===== config.mk =====
export PLATFORM = ihp-sg13g2
export DESIGN_NAME = counter_seq_ctrl_flat
export DESIGN_NICKNAME = d
export VERILOG_FILES = /design/src/rtl/counter_seq_ctrl_pkg.sv /design/src/rtl/counter_seq_ctrl_if.sv /design/src/rtl/counter_seq_ctrl_tick_gen.sv /design/src/rtl/counter_seq_ctrl.sv /design/src/flat_wrapper.sv
export SDC_FILE = /design/constraint.sdc
export NUM_CORES = 1
export LEC_CHECK = 0
export ABC_CLOCK_PERIOD_IN_PS = 1130
export CAP_MARGIN = 10
export CORE_MARGIN = 18
export CORE_UTILIZATION = 51
export DETAILED_ROUTE_END_ITERATION = 12
export DONT_BUFFER_PORTS = 1
export PLACE_DENSITY = 0.72
export RECOVER_POWER = 50
export SYNTH_ARGS = -nofsm -noshare
export SYNTH_HDL_FRONTEND = slang
export SYNTH_SLANG_ARGS = --single-unit
export TNS_END_PERCENT = 5

===== constraint.sdc =====
create_clock -name clk -period 1.13 [get_ports clk]
set_input_delay 0.226 -clock clk [delete_from_list [all_inputs] [get_ports clk]]
set_output_delay 0.226 -clock clk [all_outputs]
set_load 0.02 [all_outputs]

===== src/rtl/counter_seq_ctrl_pkg.sv =====
// Shared definitions for the programmable loop counter controller.
// Contents: controller state encoding, default counter width and the
// direction encoding used for the dir input and the latched configuration.
package counter_ctrl_pkg;

    localparam int WIDTH_DEF = 4;

    localparam logic DIR_UP = 1'b0;
    localparam logic DIR_DN = 1'b1;

    typedef enum logic [1:0] {
        IDLE  = 2'd0,
        RUN   = 2'd1,
        PAUSE = 2'd2,
        DONE  = 2'd3
    } state_t;

endpackage


===== src/rtl/counter_seq_ctrl_if.sv =====
// Command/status bundle between a host (FSM or pushbutton logic) and the
// counter controller.
//   master: drives start/pause/abort and the dir/limit/one_shot config,
//           observes y/busy/wrap/done.
//   slave : the controller side, the mirror image of master.
interface counter_seq_ctrl_if
    import counter_ctrl_pkg::*;
#(
    parameter int WIDTH = WIDTH_DEF
);
    logic             start;
    logic             pause;
    logic             abort;
    logic             dir;
    logic [WIDTH-1:0] limit;
    logic             one_shot;
    logic [WIDTH-1:0] y;
    logic             busy;
    logic             wrap;
    logic             done;

    modport master (
        output start, pause, abort, dir, limit, one_shot,
        input  y, busy, wrap, done
    );

    modport slave (
        input  start, pause, abort, dir, limit, one_shot,
        output y, busy, wrap, done
    );
endinterface


===== src/rtl/counter_seq_ctrl_tick_gen.sv =====
// Prescaler for the counter controller: counts 0..PRESCALE-1 while en is
// high and flags the last count with tick (combinational from the
// registered count). clr restarts the count at 0.
// Ports: clk, rst (sync, active-high), clr, en, tick.
module tick_gen #(
    parameter int PRESCALE = 1
) (
    input  logic clk,
    input  logic rst,
    input  logic clr,
    input  logic en,
    output logic tick
);
    // 8 bits cover the full legal prescale range of 1..255.
    localparam int CW = 8;

    logic [CW-1:0] cnt;

    assign tick = en && (cnt == CW'(PRESCALE - 1));

    always_ff @(posedge clk) begin
        if (rst || clr) begin
            cnt <= '0;
        end else if (en) begin
            cnt <= tick ? '0 : cnt + CW'(1);
        end
    end
endmodule


===== src/rtl/counter_seq_ctrl.sv =====
// Programmable up/down counter sequencer.
// Turns the free-running loop counter into one with a programmable
// direction, terminal limit, one-shot/loop mode, pause/abort and a
// prescaled step rate.
// Ports:
//   clk  - system clock, rising edge
//   rst  - synchronous active-high reset
//   bus  - slave side of counter_seq_ctrl_if: start/pause/abort commands,
//          dir/limit/one_shot config (sampled on start), and the registered
//          y/busy/wrap/done status.
module counter_seq_ctrl
    import counter_ctrl_pkg::*;
#(
    parameter int WIDTH    = WIDTH_DEF,
    parameter int PRESCALE = 1
) (
    input  logic                     clk,
    input  logic                     rst,
    counter_seq_ctrl_if.slave        bus
);
    state_t           state;
    logic [WIDTH-1:0] y_r;
    logic [WIDTH-1:0] cfg_limit;
    logic             cfg_dir;
    logic             cfg_one_shot;
    logic             busy_r;
    logic             wrap_r;
    logic             done_r;

    logic             tick;
    logic             tg_clr;
    logic             tg_en;
    logic             terminal;

    // Any accepted start (restart included) or abort rewinds the prescaler;
    // it only advances in RUN with pause low, so PAUSE resumes mid-period.
    assign tg_clr = bus.start | bus.abort;
    assign tg_en  = (state == RUN) && !bus.pause;

    tick_gen #(
        .PRESCALE (PRESCALE)
    ) u_tick_gen (
        .clk  (clk),
        .rst  (rst),
        .clr  (tg_clr),
        .en   (tg_en),
        .tick (tick)
    );

    // Terminal value: limit when counting up, zero when counting down.
    assign terminal = (cfg_dir == DIR_DN) ? (y_r == '0) : (y_r == cfg_limit);

    always_ff @(posedge clk) begin
        if (rst) begin
            state        <= IDLE;
            y_r          <= '0;
            cfg_limit    <= '0;
            cfg_dir      <= DIR_UP;
            cfg_one_shot <= 1'b0;
            busy_r       <= 1'b0;
            wrap_r       <= 1'b0;
            done_r       <= 1'b0;
        end else begin
            wrap_r <= 1'b0;
            done_r <= 1'b0;
            if (bus.abort) begin
                state  <= IDLE;
                y_r    <= '0;
                busy_r <= 1'b0;
            end else if (bus.start) begin
                cfg_dir      <= bus.dir;
                cfg_limit    <= bus.limit;
                cfg_one_shot <= bus.one_shot;
                y_r          <= (bus.dir == DIR_DN) ? bus.limit : '0;
                state        <= RUN;
                busy_r       <= 1'b1;
            end else begin
                case (state)
                    RUN: begin
                        if (bus.pause) begin
                            state <= PAUSE;
                        end else if (tick) begin
                            if (!terminal) begin
                                y_r <= (cfg_dir == DIR_DN) ? y_r - WIDTH'(1) : y_r + WIDTH'(1);
                            end else if (cfg_one_shot) begin
                                // y already sits on the terminal value; hold it.
                                done_r <= 1'b1;
                                state  <= DONE;
                                busy_r <= 1'b0;
                            end else begin
                                wrap_r <= 1'b1;
                                y_r    <= (cfg_dir == DIR_DN) ? cfg_limit : '0;
                            end
                        end
                    end
                    PAUSE: begin
                        if (!bus.pause) begin
                            state <= RUN;
                        end
                    end
                    default: begin
                    end
                endcase
            end
        end
    end

    assign bus.y    = y_r;
    assign bus.busy = busy_r;
    assign bus.wrap = wrap_r;
    assign bus.done = done_r;
endmodule


===== src/flat_wrapper.sv =====
// flat-port wrapper written by rule: the top's interface ports become plain ports
module counter_seq_ctrl_flat import counter_ctrl_pkg::*;
#(
    parameter int WIDTH    = WIDTH_DEF,
    parameter int PRESCALE = 1
)
  (clk, rst, bus_start, bus_pause, bus_abort, bus_dir, bus_limit, bus_one_shot, bus_y, bus_busy, bus_wrap, bus_done);
  counter_seq_ctrl_if #(.WIDTH(WIDTH)) bus_i ();
  input  logic clk;
  input  logic rst;
  input wire logic [$bits(bus_i.start)-1:0] bus_start;
  input wire logic [$bits(bus_i.pause)-1:0] bus_pause;
  input wire logic [$bits(bus_i.abort)-1:0] bus_abort;
  input wire logic [$bits(bus_i.dir)-1:0] bus_dir;
  input wire logic [$bits(bus_i.limit)-1:0] bus_limit;
  input wire logic [$bits(bus_i.one_shot)-1:0] bus_one_shot;
  output wire logic [$bits(bus_i.y)-1:0] bus_y;
  output wire logic [$bits(bus_i.busy)-1:0] bus_busy;
  output wire logic [$bits(bus_i.wrap)-1:0] bus_wrap;
  output wire logic [$bits(bus_i.done)-1:0] bus_done;
  assign bus_i.start = bus_start;
  assign bus_i.pause = bus_pause;
  assign bus_i.abort = bus_abort;
  assign bus_i.dir = bus_dir;
  assign bus_i.limit = bus_limit;
  assign bus_i.one_shot = bus_one_shot;
  assign bus_y = bus_i.y;
  assign bus_busy = bus_i.busy;
  assign bus_wrap = bus_i.wrap;
  assign bus_done = bus_i.done;
  counter_seq_ctrl #(.WIDTH(WIDTH), .PRESCALE(PRESCALE)) u_core (.clk(clk), .rst(rst), .bus(bus_i));
endmodule

# After elaboration in Yosys (flattened, before gate mapping)
# Index checks and enable logic that the tools add are counted.
# classes
n_mux	26
mul	0
reduce_logical	20
div	0
eq_ne	13
n_bitwise	5
order_cmp	0
shifts	0
n_addsub	3
# ops
cell	count
4-bit two-way mux	9
5-bit AND reduction	3
1-bit two-way mux	10
2-bit two-way mux	5
2-bit nonzero test	5
3-bit inequality test (second input constant)	3
8-bit by 1-bit adder with 8-bit output (second input constant)	1
8-bit zero test	1
8-bit two-way mux	1
4-bit by 3-bit inequality test with 1-bit output (second input constant)	2
7-bit OR reduction	1
3-bit by 2-bit inequality test with 1-bit output (second input constant)	2
4-bit by 1-bit adder with 4-bit output (second input constant)	1
4-bit == test	1
4-bit zero test	1
2-bit inequality test (second input constant)	2
4-bit inequality test (second input constant)	1
1-bit inverter	4
2-bit one-hot mux with 2 select lines	1
4-bit AND reduction	1
4-bit by 1-bit subtractor with 4-bit output (second input constant)	1
3-bit nonzero test	1
3-bit OR reduction	1
2-bit by 1-bit == test with 1-bit output (second input constant)	1
other kinds (7)	8
# totals
rom_bits	0
ram_bits	0
memories	0
wordCells	77
latchBits	0
ff_bits	23
output_inout_bits	7

# Depth between registers and ports, before layout
# Gate-level depths: netlist of the first run.
# depth
ltp_word	7
ltp_mapped	7
depth_no_buf	6

# Hierarchy
# From an unflattened synthesis of the first run, not the netlist that was laid out.
# unflattened
hier_cells	166
hier_area_um2	2540.1
# by_module_without_submodules
mod	cells_each	instances	area_per_inst_um2
counter_seq_ctrl	121	1	1787.1
tick_gen	45	1	753.0

# Worst setup path before layout of the first run
# No wires, ideal clock.
# synth_path
path_type	register to register
start	reg u_core.y_r[2] (netlist: u_core.bus.y[2])
end	reg u_core.busy_r (netlist: u_core.bus.busy)
arrival_time_ns	1.025
stages_incl_launch_ff	7
path_slack_ns	-0.022
synth_period_minus_slack_ns	1.152
path_cell_list	dfrbpq_1 xor2_1 nor4_2 a21o_1 nand2_2 o21ai_1 a21oi_1
# synth_via
elab_chain_cells	4
elab_cells_between_ends	5
cone_classes	eq/ne (1); mux (1); reduce/logical (3)
# synth_lines
element	line	rtl
start: declaration	counter_seq_ctrl.sv:22	logic [WIDTH-1:0] y_r;
start signal: assignment	counter_seq_ctrl.sv:74	y_r <= (bus.dir == DIR_DN) ? bus.limit : '0;
start signal: assignment	counter_seq_ctrl.sv:84	y_r <= (cfg_dir == DIR_DN) ? y_r - WIDTH'(1) : y_r + WIDTH'(1);
start signal: assignment	counter_seq_ctrl.sv:92	y_r <= (cfg_dir == DIR_DN) ? cfg_limit : '0;
4-bit == test or 4-bit zero test (tied branches)	counter_seq_ctrl.sv:51	assign terminal = (cfg_dir == DIR_DN) ? (y_r == '0) : (y_r == cfg_limit);
1-bit two-way mux *	counter_seq_ctrl.sv:51	
2-bit nonzero test (no line) *	n/a	
5-bit AND reduction (no line) *	n/a	
end signal: assignment	counter_seq_ctrl.sv:60	busy_r <= 1'b0;
end signal: assignment	counter_seq_ctrl.sv:69	busy_r <= 1'b0;
end signal: assignment	counter_seq_ctrl.sv:76	busy_r <= 1'b1;
end: declaration	counter_seq_ctrl.sv:26	logic busy_r;
# Mark *: on every way between the ends. The rest lies on a longest branch, timed or not.
# A chain may end at the register's enable or synchronous reset.

# Worst setup path in the final report of the first run
# layout_path
start	reg u_core.y_r[3] (netlist: u_core.bus.y[3])
end	reg u_core.y_r[1] (netlist: u_core.bus.y[1])
# layout_via
elab_chain_cells	7
elab_cells_between_ends	10
cone_classes	eq/ne (2); mux (6); reduce/logical (2)
# layout_lines
element	line	rtl
4-bit == test or 4-bit zero test (tied branches)	counter_seq_ctrl.sv:51	
1-bit two-way mux *	counter_seq_ctrl.sv:51	
4-bit two-way mux	counter_seq_ctrl.sv:83	if (!terminal) begin
4-bit two-way mux	counter_seq_ctrl.sv:82	end else if (tick) begin
4-bit two-way mux	counter_seq_ctrl.sv:80	if (bus.pause) begin
4-bit two-way mux	counter_seq_ctrl.sv:78	case (state)
4-bit two-way mux	counter_seq_ctrl.sv:70	end else if (bus.start) begin
# Mark *: on every way between the ends. The rest lies on a longest branch, timed or not. The select of a mux whose other input is x is not followed.

==> flow_summary.toml, run 1 <==
[status]
status = "finished, violations left"
violations = "negative setup slack"

[global_routing]
use_metal4_pct = 0
first_global_vias = 1262
gr-total-overflow = 0
grt_max_degree = 12
grt_pass1_wl_um = 7320
antenna_found_initial = 0
grt_usage_pct = 6.11
grt_use_metal2_pct = 14.8
grt_use_metal3_pct = 10.2
top_usage_layer = "Metal2"

[timing]
worst_pin_slew_ns = 0.245
drv_fanout = 0
max_freq_ghz = 0.852
fin_ws_ns = -0.0431
finalSetupTns_ns = -0.112
post-route-period-util_pct = 104
setup_viol = 4
finalClockSkew_ns = 0.00564
grt_setup_unrepaired = "yes"
max_slew_margin_pct = 90.2
layout_min_cycle_time_ns = 1.17
maxSlewViolCount = 0
hold_violations = 0

[floorplan]
die_w_um = 105
rows = 17
initial_core_util_pct = 54.9
pin_count = 18
dieHeight_um = 105
tap_cells = 0
fp.dieArea_um2 = 11000
fp.coreArea_um2 = 4380

[detailed_routing]
wl_metal4_um = 117
wl_metal2_um = 2230
antenna_left = 0
vias = 1208
drtIter0Drc = 49
vias_per_cell = 5.62
wl_per_cell_um = 20.1
drc = 0
dr.pass1.iters = 4
wl_metal3_um = 1980
finalWirelength_um = 4330

[setup_path]
reg2reg_from = "u_core.bus.y[3]"
worstPathRequired_ns = 1.20
reg2reg_slack_ns = -0.04
reg2regPathDepth = 7
endpoint_kind = "flop"
reg2reg_to = "u_core.bus.y[1]"
worstSetupPathType = "reg -> reg"
worstSetupStartpointType = "flop"
crit_path_max_fanout = 4
arrival_ns = 1.25

[clock_network]
cts_buffers = 5
ctsRootBufferMaster = "buf_2"
path_clk_slew_ns = 0.07
clkLatencyLatePin_ns = 0.20
cts_sinks = 23
cts.htree.levels = 2
postCtsHoldBufs = 0
tritoncts = "built"
clk_path_buf_depth = 2

[final_layout]
final_cell_mix = "buf_1, tiehi, nand2_1"
antenna_cells = 0
layout_commonest_cell = "buf_1"
drive_above_1_share_pct = 9.30
area_delta_synth_final_pct = 19.3
nNetsFinal = 226
postLayoutCellArea_um2 = 2870

[hold_path]
hold_path_end = "u_core.cfg_limit[1]"
hold_depth = 1
hold_start = "rst"
min_path_type = "in -> reg"

[logic_synthesis]
ys_types = 28
netlist_instances = 153
seq_area_frac_synth_pct = 46.9
synthesis.area_um2 = 2400
synth_seq_cells = 23
avgSynthCellArea_um2 = 15.7
synth_warnings = 1

[power_and_ir_drop]
p_per_area_nw_per_um2 = 535
ir_worst_vdd_mv = 4.21
power_leakage_nw = 104
power.total_w = 0.00154

[run]
drv_cap = 0

[placement]
globalplace.congestion = 0.481
placed_area_um2 = 2750
hpwl_um = 3430
io_buffers = 0
[flip-flops by register name, indices dropped and copies added, names as in the netlist]
signal / cells
u_core.cfg_one_shot: 1
u_core.state: 2
u_core.cfg_dir: 1
u_core.cfg_limit: 4
u_core.bus.busy: 1
u_core.bus.y: 4
u_core.bus.done: 1
u_core.u_tick_gen.cnt: 8
u_core.bus.wrap: 1
[report_power, final]
part | internal [W] | total, W | switching, W
Sequential | 0.00111 | 0.00112 | 0.0000109
Combinational | 0.0000597 | 0.000141 | 0.0000817
Clock | 0.000101 | 0.000270 | 0.000169
[worst max-delay path, cell delays in order, from the launching register on]
cell,delay [ns]
dfrbpq_2,0.21
xor2_1,0.11
nor4_2,0.22
buf_2,0.14
a21oi_2,0.07
mux2_1,0.13
or3_1,0.13
o21ai_1,0.04
[per-layer routing]
metal | vias to the layer above | share of wire (%)
Metal3 | 26 | 46
Metal1 | 641 | -
Metal4 | 0 | 2.7
Metal2 | 541 | 52
Metal5 | - | 0
[worst max path at each step]
stage / from / depth (start not counted) / slack, ns / end
after global routing: u_core.bus.y[3] / 7 / -0.11 / u_core.bus.y[1]
after detailed placement: u_core.bus.y[3] / 6 / -0.05 / u_core.bus.busy
after CTS: u_core.bus.y[2] / 7 / -0.04 / u_core.bus.y[1]
final: u_core.bus.y[3] / 7 / -0.04 / u_core.bus.y[1]
after global placement: u_core.u_tick_gen.cnt[1] / 6 / 0.01 / u_core.bus.y[1]
after floorplan: u_core.bus.y[0] / 7 / -0.006 / u_core.bus.y[1]
[through the flow]
| step | setup WS [ns] | utilization, % | instances | hold WS [ns] |
|---|---|---|---|---|
| after floorplan | -0.00616 | - | 175 | 0.279 |
| after global placement | 0.0134 | 62.9 | 203 | 0.281 |
| after detailed placement | -0.0543 | 62.9 | 203 | 0.283 |
| after CTS | -0.0351 | 65.0 | 214 | 0.0595 |
| after global routing | -0.107 | 65.5 | 215 | 0.0277 |
| final | -0.0431 | 65.5 | 215 | 0.0702 |
[Yosys cell counts, drive strengths merged]
master	instances	area [µm²]
xnor2	5	72.6
buf	3	38.1
xor2	8	116
tiehi	1	7.26
a21oi	12	114
and3	3	38.1
o21ai	8	72.6
nor4	3	65.3
nand2b	2	18.1
dfrbpq	23	1130
a221oi	2	29.0
nand3	5	45.4
nand2	23	171
or2	4	36.3
nor2b	3	27.2
and2	5	45.4
nor3	4	36.3
a22oi	5	54.2
nor2	19	142
mux2	2	36.3
nand4	5	54.4
a21o	1	12.7
inv	6	32.7
or3	1	12.7
[cell type report]
class	instances	area, µm²
clock inverters	1	5.44
clock buffers	6	52.6
flip-flops and latches	23	1140
multi-input cells	120	1210
inverters	6	32.7
fillers	232	1510
repair buffers	36	265
tie cells	23	167
[logic make-up (layout without fill, tap and decap cells)]
logic type	after synthesis	after routing	share of synthesized area, %
AOI/OAI and AO/OA	28	28	11.8
and+or+nand+nor	77	77	28.8
other	1	23	0.302
DFF	23	23	46.9
xor gates and xnor gates	13	13	7.85
buffers and inverters	9	49	2.94
muxes	2	2	1.51
[what timing repair did]
| item | in CTS | in global routing |
|---|---|---|
| resized for setup | 2 | 5 |
| endpoints found under the setup margin | 5 | 10 |
| setup buffers | 4 | 1 |
| pin swaps | 6 | 6 |
Note: power is estimated with default switching activity, not from simulation.
==> run 2: changes to the inputs <==
Settings changed: PLACE_DENSITY 0.72 to 0.8, RECOVER_POWER 50 to 100.
==> run 2 against run 1 <==
Compared with the run above: power increased by 1.1%; largest power group unchanged; routed wire length increased by 4.4%; sequential power about the same; critical path depth increased by 1; the run still ends with negative setup slack unresolved; non-clock buffer count increased by 1; cell count increased by 0.93%; critical endpoint unchanged; via count increased by 3.6%; critical path type unchanged; clock skew increased by 0.0060 ns; highest routed layer unchanged.
==> flow_summary.toml, run 2 (same netlist as run 1, synthesis figures left out) <==
[status]
status = "finished, violations left"
violations = "negative setup slack"

[power_and_ir_drop]
power_leakage_nw = 101
ir_worst_vdd_mv = 6.03
clockPowerShare_pct = 18.5
p_switching_w = 0.000272
switching_share_pct = 17.5
p_per_area_nw_per_um2 = 538
power_frac_comb_pct = 9.2
sequentialPowerShare_pct = 72.3
internal-power_w = 0.00128

[setup_path]
worstPathRequired_ns = 1.21
endpoint_kind = "flop"
crit_end = "u_core.bus.y[1]"
path_cells = "xor2_1 > nor4_2 > buf_2 > a221oi_1 > buf_2 > nor2_2 > a22oi_1 > o21ai_1"
startpoint = "u_core.bus.y[2]"
max_stage_delay_ns = 0.20
worstSetupStartpointType = "flop"
reg2reg_from = "u_core.bus.y[2]"
crit_top_cell = "buf_2"
crit_path_max_fanout = 3
worstSetupPathType = "reg -> reg"
arrival_ns = 1.24
critPathSlowestCell = "dfrbpq_1"
reg2regPathDepth = 8
reg2reg_slack_ns = -0.04
reg2reg_to = "u_core.bus.y[1]"

[timing]
fin_ws_ns = -0.0380
worst_pin_slew_ns = 0.237
post-route-period-util_pct = 103
max_slew_margin_pct = 90.5
setup_viol = 3
holdWs_ns = 0.0679
maxSlewViolCount = 0
finalClockSkew_ns = 0.0116
layout_min_cycle_time_ns = 1.17
hold_violations = 0
drv_fanout = 0
max_freq_ghz = 0.856
grt_setup_unrepaired = "yes"

[placement]
globalplace.congestion = 0.507
io_buffers = 0
hpwl_um = 3620
pre_cts_slack_ns = -0.0407
placed_cells = 202

[global_routing]
gr-total-overflow = 0
antenna_found_initial = 0
grt_max_degree = 12
first_global_vias = 1171
grt_usage_pct = 6.26
grt_pass1_wl_um = 7370

[clock_network]
tritoncts = "built"
path_clk_slew_ns = 0.07
cts_buffers = 5
clkLatencyLatePin_ns = 0.20
cts_sinks = 23
clk_path_buf_depth = 2
ctsRootBufferMaster = "buf_2"
cts.htree.levels = 2

[final_layout]
area_delta_synth_final_pct = 20.1
top_register = "u_core.u_tick_gen.cnt"
layout_commonest_cell = "buf_1"
largest_reg_flops = 8
drive_above_1_share_pct = 10.6
layout.cells.non_filler = 217
antenna_cells = 0
nNetsFinal = 227
final_cell_mix = "buf_1, tiehi, nand2_1"

[detailed_routing]
vias_per_cell = 5.76
dr.pass1.iters = 4
vias = 1251
wl_per_cell_um = 20.8
drtIter0Drc = 97
drc = 0
antenna_left = 0
finalWirelength_um = 4520

[floorplan]
dieHeight_um = 105
rows = 17
pin_count = 18
die_w_um = 105
fp.coreArea_um2 = 4380
tap_cells = 0
fp.dieArea_um2 = 11000
initial_core_util_pct = 54.9

[hold_path]
min_path_type = "in -> reg"

[run]
drv_cap = 0
run 2: cell types whose count changed in the layout (fill, tap and decap cells not counted):
cell	delta
dfrbpq_2	-1
buf_2	+3
dfrbpq_1	+1
a21o_1	-1
a21oi_2	+1
a21oi_1	-1
nor3_1	+1
buf_1	-1
a21o_2	+1
nor3_2	-1
run 2: per-layer routing:
metal   global-route usage, %  vias up  routed length, µm
Metal3                   8.48       46               1650
Metal1                      -      646                  -
Metal2                   17.8      559               2620
Metal5                      0        -                  0
Metal4                      0        0                241
run 2: how the worst min path moves through the flow:
stage	cells after the start	slack, ns	start	endpoint
4_1_cts	1	0.06	rst	u_core.cfg_limit[2]
3_3_place_gp	1	0.28	rst	u_core.cfg_limit[0]
5_1_grt	1	0.03	rst	u_core.cfg_limit[2]
6_report	1	0.07	rst	u_core.cfg_limit[3]
3_5_place_dp	1	0.28	rst	u_core.cfg_limit[3]
2_1_floorplan	1	0.28	rst	u_core.cfg_dir
run 2: through the flow:
| step | instance area (µm²) | power, W | utilization (%) | TNS [ns] |
|---|---|---|---|---|
| 2_1_floorplan | 2570 | 0.00124 | - | -0.00616 |
| 3_3_place_gp | 2750 | 0.00127 | 62.8 | -0.0395 |
| 3_5_place_dp | 2750 | 0.00127 | 62.8 | -0.0822 |
| 4_1_cts | 2870 | 0.00156 | 65.6 | -0.0663 |
| 5_1_grt | 2890 | 0.00161 | 65.9 | -0.841 |
| 6_report | 2890 | 0.00155 | 65.9 | -0.0840 |
run 2: worst max-delay path: cells and delay by family, from the launching register on:
kind	cells	cell delay, ns
AO/OA/AOI/OAI	3	0.25
buffers and inverters	2	0.23
flip-flops	1	0.20
XOR/XNOR	1	0.14
AND/OR/NAND/NOR	2	0.22
run 2: layout make-up:
type	count	area (µm²)
Fill cell	239	1490
Multi-Input combinational cell	120	1210
Sequential cell	23	1130
Timing Repair Buffer	37	278
Tie cell	23	167
Clock buffer	7	59.9
Inverter	6	32.7
Clock inverter	1	5.44
run 2: what timing repair did:
action / in CTS / in global routing
resized for setup: 3 / 6
pin swaps: 8 / 6
endpoints found under the setup margin: 6 / 12
setup buffers: 6 / 1
hold buffers: 0 / 0
run 2: power groups by stage:
stage / Sequential [W] / Clock [W] / Combinational [W]
CTS: 0.00112 / 0.000301 / 0.000136
detailed placement: 0.00114 / 0 / 0.000127
floorplan: 0.00114 / 0 / 0.0000953
global route: 0.00112 / 0.000340 / 0.000156
global placement: 0.00114 / 0 / 0.000122
finish: 0.00112 / 0.000288 / 0.000142
==> run 3: changes to the inputs <==
Settings changed: PLACE_DENSITY 0.8 to unset, PLACE_DENSITY_LB_ADDON set to 0.08.
==> run 3 against run 2 <==
Compared with the run above: combinational power grew 3%; critical endpoint is now u_core.bus.y[2]; sequential power about the same; utilization increased by 1.2 points; largest cell class unchanged; routed wire length fell by 0.58%; the run still ends with negative setup slack unresolved.
==> flow_summary.toml, run 3 (same netlist as run 1, synthesis figures left out) <==
[timing]
maxSlewViolCount = 0
post-route-period-util_pct = 103
layout_min_cycle_time_ns = 1.16
setup_viol = 5
grt_setup_unrepaired = "yes"
fin_ws_ns = -0.0346
hold_violations = 0
max_slew_margin_pct = 90.4
drv_fanout = 0
max_freq_ghz = 0.859
finalClockSkew_ns = 0.0157
worst_pin_slew_ns = 0.240
finalSetupTns_ns = -0.101

[placement]
io_buffers = 0
placed_cells = 204
globalplace.congestion = 0.489
hpwl_um = 3530
placed_area_um2 = 2760

[setup_path]
reg2reg_from = "u_core.u_tick_gen.cnt[1]"
crit_path_max_fanout = 3
path_cells = "nor4_2 > nand4_1 > a221oi_1 > buf_2 > buf_1 > o21ai_1 > a22oi_1 > nor2_1"
worstPathRequired_ns = 1.22
worstSetupPathType = "reg -> reg"
reg2reg_slack_ns = -0.03
max_stage_delay_ns = 0.21
reg2reg_to = "u_core.bus.y[2]"
arrival_ns = 1.25
reg2regPathDepth = 8
endpoint_kind = "flop"
worstSetupStartpointType = "flop"
critPathSlowestCell = "dfrbpq_1"

[detailed_routing]
dr.pass1.iters = 4
finalWirelength_um = 4490
antenna_left = 0
vias_per_cell = 5.63
drtIter0Drc = 118
drc = 0
wl_per_cell_um = 20.2
vias = 1250

[global_routing]
grt_pass1_wl_um = 7410
grt_max_degree = 12
grt_usage_pct = 6.12
first_global_vias = 1230
antenna_found_initial = 0
gr-total-overflow = 0

[final_layout]
top_register = "u_core.u_tick_gen.cnt"
antenna_cells = 0
layout.cells.non_filler = 222
drive_above_1_share_pct = 12.6
postLayoutCellArea_um2 = 2940
layout_commonest_cell = "buf_1"
largest_reg_flops = 8
nNetsFinal = 232
area_delta_synth_final_pct = 22.2
final_cell_mix = "buf_1, tiehi, nand2_1"

[hold_path]
hold_path_end = "u_core.cfg_limit[1]"
hold_depth = 1
min_path_type = "in -> reg"
hold_start = "rst"

[power_and_ir_drop]
p_per_area_nw_per_um2 = 528
ir_worst_vdd_mv = 5.69
power.total_w = 0.00155
power_leakage_nw = 100

[floorplan]
die_w_um = 105
tap_cells = 0
dieHeight_um = 105
initial_core_util_pct = 54.9
fp.coreArea_um2 = 4380
rows = 17
pin_count = 18
fp.dieArea_um2 = 11000

[status]
violations = "negative setup slack"
status = "finished, violations left"

[clock_network]
ctsRootBufferMaster = "buf_2"
clkLatencyLatePin_ns = 0.20
path_clk_slew_ns = 0.08
postCtsHoldBufs = 0
tritoncts = "built"
cts.htree.levels = 2
cts_buffers = 5
clk_path_buf_depth = 2
cts_sinks = 23

[run]
drv_cap = 0
==> run 3: cell types whose count changed in the layout (fill, tap and decap cells not counted), moves of 2 or more <==
cell,previous run,this run
and3_1,3,1
and3_2,0,2
buf_1,34,39
nor3_1,4,2
nor3_2,0,2
==> run 3: timing repair <==
item,in CTS,in global routing
gates resized for setup,5,8
setup buffers,6,4
setup endpoints to repair,10,12
pin swaps,13,11
==> run 3: layout make-up <==
class                   count  area (µm²)
multi-input cells         120        1220
clock inverters             1        5.44
flip-flops and latches     23        1140
inverters                   6        32.7
repair buffers             42         314
tie cells                  23         167
fillers                   233        1440
clock buffers               7        59.9
==> run 3: worst max path at each step <==
stage,start,end,slack [ns],depth (start not counted)
finish,u_core.u_tick_gen.cnt[1],u_core.bus.y[2],-0.03,8
global route,u_core.u_tick_gen.cnt[1],u_core.bus.y[2],-0.16,8
CTS,u_core.cfg_limit[2],u_core.bus.y[1],-0.02,8
detailed placement,bus_pause,u_core.bus.y[1],-0.05,6
global placement,u_core.bus.y[2],u_core.state[1],-0.03,5
floorplan,u_core.bus.y[0],u_core.bus.y[1],-0.006,7
==> run 3: layer usage <==
layer / GRT usage (%) / wire, µm / up-vias / part of all wire (%)
Metal5: 0 / 0 / - / 0
Metal1: - / - / 662 / -
Metal2: 17.8 / 2550 / 532 / 57
Metal3: 7.88 / 1590 / 56 / 35
Metal4: 0.134 / 352 / 0 / 7.8
==> run 3: power by group <==
group / internal [W] / switching [W]
Combinational: 0.0000605 / 0.0000851
Clock: 0.000111 / 0.000172
Sequential: 0.00111 / 0.0000101
==> run 3: stage by stage <==
| step | utilization (%) | worst slack, ns | hold slack, ns |
|---|---|---|---|
| detailed placement | 63.0 | -0.0498 | 0.282 |
| finish | 67.1 | -0.0346 | 0.0715 |
| global route | 67.1 | -0.162 | 0.0357 |
| CTS | 65.9 | -0.0196 | 0.0594 |
| floorplan | - | -0.00616 | 0.279 |
| global placement | 63.0 | -0.0279 | 0.283 |
==> run 3: critical path, delay by kind of cell, from the launching register on <==
family | cells | cell delay [ns]
buffers and inverters | 2 | 0.19
AND/OR/NAND/NOR | 3 | 0.38
flip-flops | 1 | 0.21
AO/OA/AOI/OAI | 3 | 0.27
